File: config.mk
export PLATFORM = ihp-sg13g2
export DESIGN_NAME = e17_out_packer
export DESIGN_NICKNAME = d
export VERILOG_FILES = /design/src/rtl/e17_out_packer.sv
export SDC_FILE = /design/constraint.sdc
export NUM_CORES = 1
export LEC_CHECK = 0
export BUFFER_PORTS_ARGS = -buffer_cell sg13g2_buf_2
export CAP_MARGIN = 5
export CORE_MARGIN = 25
export CORE_UTILIZATION = 63
export CTS_BUF_LIST = sg13g2_buf_8 sg13g2_buf_16
export DETAILED_ROUTE_END_ITERATION = 16
export PLACE_DENSITY = 0.83
export SLEW_MARGIN = 20
export SYNTH_ARGS = -nofsm -noshare
export SYNTH_HDL_FRONTEND = slang
export SYNTH_SLANG_ARGS = --single-unit
File: constraint.sdc
create_clock -name clk -period 5 [get_ports clk]
set_clock_uncertainty 0.05 [all_clocks]
set_input_delay 1 -clock clk [delete_from_list [all_inputs] [get_ports clk]]
set_output_delay 1 -clock clk [all_outputs]
set_load 0.01 [all_outputs]
File: src/rtl/e17_out_packer.sv
// Change-capture FIFO for the e17 controller outputs: timestamps each new vector and queues it.
// Optional E17_PACK_PARITY_EN adds a stored even-parity MSB to every queued word.
module e17_out_packer #(
    parameter int DEPTH = 4,
    parameter int TS_W  = 8
) (
    input  logic                    clk,
    input  logic                    rst,
    input  logic [16:0]             y_in,
    input  logic                    y_vld,
`ifdef E17_PACK_PARITY_EN
    output logic [TS_W+17:0]        out_data,
`else
    output logic [TS_W+16:0]        out_data,
`endif
    output logic                    out_valid,
    input  logic                    out_ready,
    output logic [$clog2(DEPTH):0]  fifo_level,
    output logic [7:0]              drop_cnt
);

    localparam int AW = $clog2(DEPTH);
    localparam int LW = AW + 1;
    localparam int PW = TS_W + 17;
`ifdef E17_PACK_PARITY_EN
    localparam int WW = PW + 1;
`else
    localparam int WW = PW;
`endif

    logic [WW-1:0]   mem [DEPTH];
    logic [AW-1:0]   wptr, rptr;
    logic [LW-1:0]   level;
    logic [TS_W-1:0] ts;
    logic [16:0]     last_vec;
    logic [PW-1:0]   word;
    logic            chg, full, pop, push, drop;

    function automatic logic [7:0] sat_inc8(input logic [7:0] v);
        return (v == 8'hFF) ? v : v + 8'd1;
    endfunction

    function automatic logic [WW-1:0] pack_word(input logic [PW-1:0] w);
`ifdef E17_PACK_PARITY_EN
        return {^w, w};
`else
        return w;
`endif
    endfunction

    // A sample taken during reset never counts as an event.
    assign chg  = !rst && y_vld && (y_in != last_vec);
    assign full = (level == LW'(DEPTH));
    assign pop  = out_valid && out_ready;
    assign push = chg && (!full || pop);
    assign drop = chg && full && !pop;
    assign word = {ts, y_in};

    assign out_valid  = (level != '0);
    assign out_data   = mem[rptr];
    assign fifo_level = level;

    always_ff @(posedge clk) begin
        if (rst) begin
            ts       <= '0;
            last_vec <= '0;
            wptr     <= '0;
            rptr     <= '0;
            level    <= '0;
            drop_cnt <= '0;
        end else begin
            ts <= ts + 1'b1;
            if (y_vld)
                last_vec <= y_in;
            if (push)
                wptr <= wptr + 1'b1;
            if (pop)
                rptr <= rptr + 1'b1;
            if (push && !pop)
                level <= level + 1'b1;
            else if (pop && !push)
                level <= level - 1'b1;
            if (drop)
                drop_cnt <= sat_inc8(drop_cnt);
        end
    end

    // Storage is data only and is left unreset.
    always_ff @(posedge clk) begin
        if (push)
            mem[wptr] <= pack_word(word);
    end

endmodule

==> results.md, run 1 <==
- DP HPWL: 14900 µm
- FF-to-FF Start: last_vec[12]
- CTS buffer count: 49
- Reg-to-Reg End: mem[1][3]
- Diodes inserted: 0
- Max-Cap Viols: 0
- Cell repeated most along the worst path: buf_1
- First-pass GRT wire length: 33300 µm
- Ratio of cells with drive above 1 in the final layout: 14.3%
- Post-CTS Hold Buffers: 0
- CP Data Required Time: 5190 ps
- Sequential area share after synthesis: 56.0%
- CTS Sinks: 142
- Die W: 190 µm
- Most frequent cells in the layout: dfrbpq_1 (142), tiehi (142), mux2_1 (107)
- Final std cells w/o fill: 762
- Synth area leader: dfrbpq_1
- Final setup fails: 0
- Inst Count DP: 699
- CP Max Fanout: 8
- Routed Antenna Nets: 0
- Area Growth Syn to Fin: 21.2%
- R2R setup slack: 2790 ps
- CP startpoint: y_in[15]
- Max-fanout violation count: 1
- Fin crit share: 55.1%
- Die height: 190 µm
- Worst Setup Start Kind: input pin
- Fin. max-slew vios: 0
- Yosys top cell area share: 56.0%
- Critical path type: in -> reg
- Drt wl/cell: 27.5 µm
- PostCTS Resize Cnt: 0
- Fillers: 671
- Dominant cells by area after synthesis: dfrbpq_1 (56%), mux2_1 (16%), mux4_1 (7.7%)
- Clock period minus worst slack: 2750 ps
- Critical Path End Type: flip-flop
- PwrDens: 230 nW/µm²
- Setup TNS: 0 ps
- Final hold vios: 0
- Final nets: 771
- Relative slew slack: 83.1%
- Synth Cell Area: 12400 µm²
- # rows: 36
- Unique cell type count in the Yosys netlist: 33
- Worst min-delay path category: reg -> reg
- Port bufs: 57
- TritonCTS clock tree: built
- RSZ-0062 raised after global routing: no
- Register bit total from synthesis: 142
- Hold Crit Depth: 2
- Peak supply drop: 2100 µV
- Status: finished with violations
- Starting density of the core: 65.3%
- DR iter-0 viols: 239
- Crit path max-delay cell type: buf_1
- Worst-Margin Slew: 425 ps
- Root buffer selected by CTS: buf_8
- Critical-path cell list: buf_2 -> xnor2_1 -> nand4_1 -> or4_1 -> o21ai_1 -> buf_1 -> or4_1 -> buf_1 -> buf_1 -> mux2_1
- Drt pass-1 iters: 5
- Vias in the first global route: 4812
- Core area: 19000 µm²
- Clock slew at the register clock pins of the worst setup and hold paths: 20 ps
- Overflow after GRT: 0
- CP arrival: 2950 ps
- Min-delay src: last_vec[3]
- Leakage: 371 nW
- Well Taps: 0
- Final WL: 20900 µm
- Max Fclk: 363 MHz
- Gr usage total: 8.02%
- Syn Inst Count: 521
- Post-layout util: 79.2%
- R2R cell count: 9
- RePlAce Congestion: 0.497
- Clock Latency Late Sink: 370 ps
- Setup bufs post-CTS: 0
- Largest net degree at the start of global routing: 17
- Worst hold endpoint: last_vec[3]
- DRC: 0
- Post-synth top flop: dfrbpq_1
- Failing checks: max-fanout violations
- Vias: 4387
- Syn avg cell area: 23.8 µm²
- Num ports: 58
- Slowest stage delay, CP: 280 ps
- Via density: 5.76
- H-tree levels: 5
- Clk buf depth: 3
- Die ar.: 36300 µm²
- Yosys warns: 1
- Initial antenna violation count: 0
[state kept, by name, summed over array words and instances (netlist names), named ones only]
name	flops
drop_cnt	8
fifo_level	3
last_vec	17
mem	100
rptr	2
ts	8
wptr	2
[stage by stage]
step                hold slack (ps)  total power, mW  setup slack [ps]  cell area [µm²]
finish                          263             3.46              2250            15100
global route                    274             3.57              2120            15100
CTS                             262             3.47              2240            15100
detailed placement              255             2.11              1970            13500
global placement                247             2.09              1980            13500
floorplan                       237             2.02              2670            13400
[cells by family (layout without fill, tap and decap cells)]
group	count (synthesis)	after routing	share of synthesized area (%)
multiplexers	132	132	23.3
XOR/XNOR	27	27	3.16
AO/OA/AOI/OAI	36	36	2.72
flip-flops	142	142	56.0
other	1	142	0.0584
buffers and inverters	66	166	6.44
AND/OR/NAND/NOR	117	117	8.31
[synth_stat cells (2+ instances only)]
| master | instances |
|---|---|
| a21oi_1 | 23 |
| buf_1 | 26 |
| buf_16 | 2 |
| buf_2 | 9 |
| buf_4 | 3 |
| buf_8 | 14 |
| dfrbpq_1 | 142 |
| inv_1 | 12 |
| mux2_1 | 107 |
| mux4_1 | 25 |
| nand2_1 | 48 |
| nand3_1 | 9 |
| nand4_1 | 9 |
| nor2_1 | 19 |
| nor2b_1 | 4 |
| nor3_1 | 8 |
| nor4_1 | 3 |
| o21ai_1 | 10 |
| or2_1 | 2 |
| or3_1 | 4 |
| or4_1 | 5 |
| xnor2_1 | 17 |
| xor2_1 | 10 |
[critical path: cells and delay by family]
family / cells / cell delay [ps]
simple gates: 3 / 680
compound gates: 1 / 120
mux: 1 / 220
buf+inv: 4 / 810
xor+xnor: 1 / 110
[power by group]
| part | internal, mW | switching, mW | total [mW] |
|---|---|---|---|
| sequential | 1.75 | 0.0642 | 1.81 |
| clock | 0.956 | 0.407 | 1.36 |
| combinational | 0.169 | 0.114 | 0.283 |
| total | 2.87 | 0.585 | 3.46 |
[worst max-delay path by stage]
stage / slack [ps] / end / cells past startpoint
2_1_floorplan: 2670 / mem[3][21] / 9
3_3_place_gp: 1980 / mem[1][3] / 10
3_5_place_dp: 1970 / mem[1][3] / 10
4_1_cts: 2240 / mem[1][3] / 10
5_1_grt: 2120 / mem[1][3] / 10
6_report: 2250 / mem[1][3] / 10
[layer usage]
layer / track usage, % / vias up / wire (µm)
Metal5: 0 / - / 0
Metal3: 12.4 / 89 / 9050
Metal1: - / 2298 / -
Metal2: 20.5 / 2000 / 11400
Metal4: 0.0491 / 0 / 462
[final cells by class]
cell class / count / area [µm²] / area share, %
tie cells: 142 / 1030 / 6.85
inverters: 12 / 65.3 / 0.434
clock inverters: 14 / 76.2 / 0.506
multi-input cells: 312 / 4660 / 30.9
clock buffers: 49 / 1500 / 9.99
flip-flops and latches: 142 / 6960 / 46.2
repair buffers: 91 / 764 / 5.07
No activity file was read; power rests on OpenSTA's default activity.
==> run 2: changes to the inputs <==
--- a/config.mk
+++ b/config.mk
@@ -8,10 +8,10 @@
 export BUFFER_PORTS_ARGS = -buffer_cell sg13g2_buf_2
 export CAP_MARGIN = 5
 export CORE_MARGIN = 25
-export CORE_UTILIZATION = 63
+export CORE_UTILIZATION = 53
 export CTS_BUF_LIST = sg13g2_buf_8 sg13g2_buf_16
 export DETAILED_ROUTE_END_ITERATION = 16
-export PLACE_DENSITY = 0.83
+export PLACE_DENSITY = 0.74
 export SLEW_MARGIN = 20
 export SYNTH_ARGS = -nofsm -noshare
 export SYNTH_HDL_FRONTEND = slang
==> constraint.sdc (replaced) <==
create_clock -name clk -period 2.3 [get_ports clk]
set_clock_uncertainty 0.05 [all_clocks]
set_input_delay 0.46 -clock clk [delete_from_list [all_inputs] [get_ports clk]]
set_output_delay 0.46 -clock clk [all_outputs]
set_load 0.01 [all_outputs]
==> run 2 against run 1 <==
Against the previous run:
- the flow still finishes with violations (max-fanout violations)
- non-clock buffer count rose by 3
- sequential power rose by 120%
- die area rose by 14%
- critical endpoint is now out_data[17]
- combinational power rose by 120%
- clock-buffer cell count did not move
- critical path type is now reg -> out
==> results.md, run 2 (synthesis gave the netlist of run 1 again) <==
- PnR Total Power: 7.51 mW (+120%)
- CP Max Fanout: 8 (unchanged)
- Critical Path End Type: primary output
- Max Fclk: 522 MHz
- Worst hold endpoint: last_vec[3]
- CTS buffer count: 49 (unchanged)
- Reg with most FFs: mem
- Vias: 4267 (-2.7%)
- Vias in the first global route: 4655 (-3.3%)
- Worst hold slack: 261 ps (-2.32 ps)
- Post-CTS Hold Buffers: 0 (unchanged)
- R2R cell count: 8 (-1)
- Die W: 203 µm (+6.7%)
- Clock period minus worst slack: 1920 ps
- Most frequent cells in the layout: dfrbpq_1 (142), tiehi (142), mux2_1 (107)
- Largest net degree at the start of global routing: 17 (unchanged)
- DR iter-0 viols: 188 (-21%)
- Port bufs: 57 (unchanged)
- Clk buf depth: 3 (unchanged)
- Final setup fails: 0 (unchanged)
- Max-fanout violation count: 1 (unchanged)
- Largest register FFs: 100 (unchanged)
- Setup bufs post-CTS: 0 (unchanged)
- Design Area, Final: 15200 µm² (+0.90%)
- Cell repeated most along the worst path: buf_2
- Crit path max-delay cell type: dfrbpq_1
- Reg-to-Reg End: mem[3][2]
- H-tree levels: 5 (unchanged)
- Die ar.: 41200 µm² (+14%)
- CP arrival: 1410 ps (-1540 ps)
- Critical-path cell list: buf_2 -> mux4_1 -> buf_2
- Fin. max-slew vios: 0 (unchanged)
- Setup TNS: 0 ps (unchanged)
- Critical path type: reg -> out
- Overflow after GRT: 0 (unchanged)
- Clock Latency Late Sink: 370 ps (about the same)
- Worst min-delay path category: reg -> reg
- # rows: 40 (+11%)
- R2R setup slack: 510 ps (-2280 ps)
- PostCTS Resize Cnt: 0 (unchanged)
- Clock slew at the register clock pins of the worst setup and hold paths: 20 ps (about the same)
- Post-placement cell area: 13600 µm² (+1.0%)
- RSZ-0062 raised after global routing: no
- Peak supply drop: 3880 µV (+84%)
- Gr usage total: 6.82% (-1.2 points)
- Num ports: 58 (unchanged)
- Starting density of the core: 53.8% (-12 points)
- Failing checks: max-fanout violations
- CP Data Required Time: 1790 ps (-3400 ps)
- DRC: 0 (unchanged)
- CTS Sinks: 142 (unchanged)
- Routed Antenna Nets: 0 (unchanged)
- Diodes inserted: 0 (unchanged)
- Slack of the critical path: 384 ps (-1860 ps)
- Fin crit share: 83.3%
- DP HPWL: 15300 µm (+3.0%)
- Slowest stage delay, CP: 340 ps (+60 ps)
- Hold Crit Depth: 2 (unchanged)
- Worst-Margin Slew: 407 ps (-18.1 ps)
- Final hold vios: 0 (unchanged)
- Area Growth Syn to Fin: 22.3%
- Status: finished with violations
- Max-Cap Viols: 0 (unchanged)
- Relative slew slack: 83.8% (+0.72 points)
- Drt wl/cell: 27.3 µm (-0.80%)
- Drt pass-1 iters: 5 (unchanged)
- Largest regs: mem (100), last_vec (17)
- PwrDens: 495 nW/µm² (+120%)
- RePlAce Congestion: 0.499 (+0.26%)
- Final nets: 774 (+0.39%)
- Die height: 203 µm (+6.7%)
- TritonCTS clock tree: built
- First-pass GRT wire length: 32300 µm (-3.0%)
- Initial antenna violation count: 0 (unchanged)
- Via density: 5.58 (-3.1%)
- Root buffer selected by CTS: buf_8
- Leakage: 607 nW (+64%)
- FF-to-FF Start: last_vec[12]
- Worst Setup Start Kind: flip-flop
- Ratio of cells with drive above 1 in the final layout: 16.2% (+1.9 points)
- Final WL: 20900 µm (-0.41%)
- Core area: 23100 µm² (+21%)
- Well Taps: 0 (unchanged)
- Min-delay src: last_vec[3]
- Placement-stage worst setup slack: 171 ps (-1800 ps)
## run 2: changes by cell type in the layout (fill, tap and decap cells not counted), sizes merged
cell	change
buf	+3
## run 2: cell type report
class | count | area (µm²)
clock inverters | 14 | 76.2
clock buffers | 49 | 1500
flip-flops and latches | 142 | 6960
inverters | 12 | 65.3
fillers | 1050 | 7890
repair buffers | 94 | 900
tie cells | 142 | 1030
multi-input cells | 312 | 4660
## run 2: through the flow
stage / cells / utilization (%)
after global routing: 765 / 65.8
after global placement: 702 / 59.0
after CTS: 765 / 65.8
final: 765 / 65.8
after floorplan: 662 / -
after detailed placement: 702 / 59.0
## run 2: layer usage
layer   GRT usage (%)  routed length, µm  up-vias
Metal3           10.8               9210       45
Metal4              0                170        0
Metal1              -                  -     2304
Metal5              0                  0        -
Metal2           17.2              11500     1918
## run 2: worst max path at each step
stage / from / end
floorplan: y_in[15] / mem[3][21]
global placement: y_in[4] / mem[3][20]
detailed placement: y_in[12] / mem[3][2]
CTS: flip-flop / out_data[17]
global route: flip-flop / out_data[17]
finish: flip-flop / out_data[17]
## run 2: report_power, final
| group | total, mW | internal (mW) | switching (mW) |
|---|---|---|---|
| Clock | 2.96 | 2.08 | 0.885 |
| Sequential | 3.94 | 3.80 | 0.133 |
| Combinational | 0.613 | 0.371 | 0.242 |
| Total | 7.51 | 6.25 | 1.26 |
## run 2: critical path: cells and delay by family (launching register included)
kind,cells,cell delay [ps]
buffers and inverters,2,400
DFF,1,340
muxes,1,300
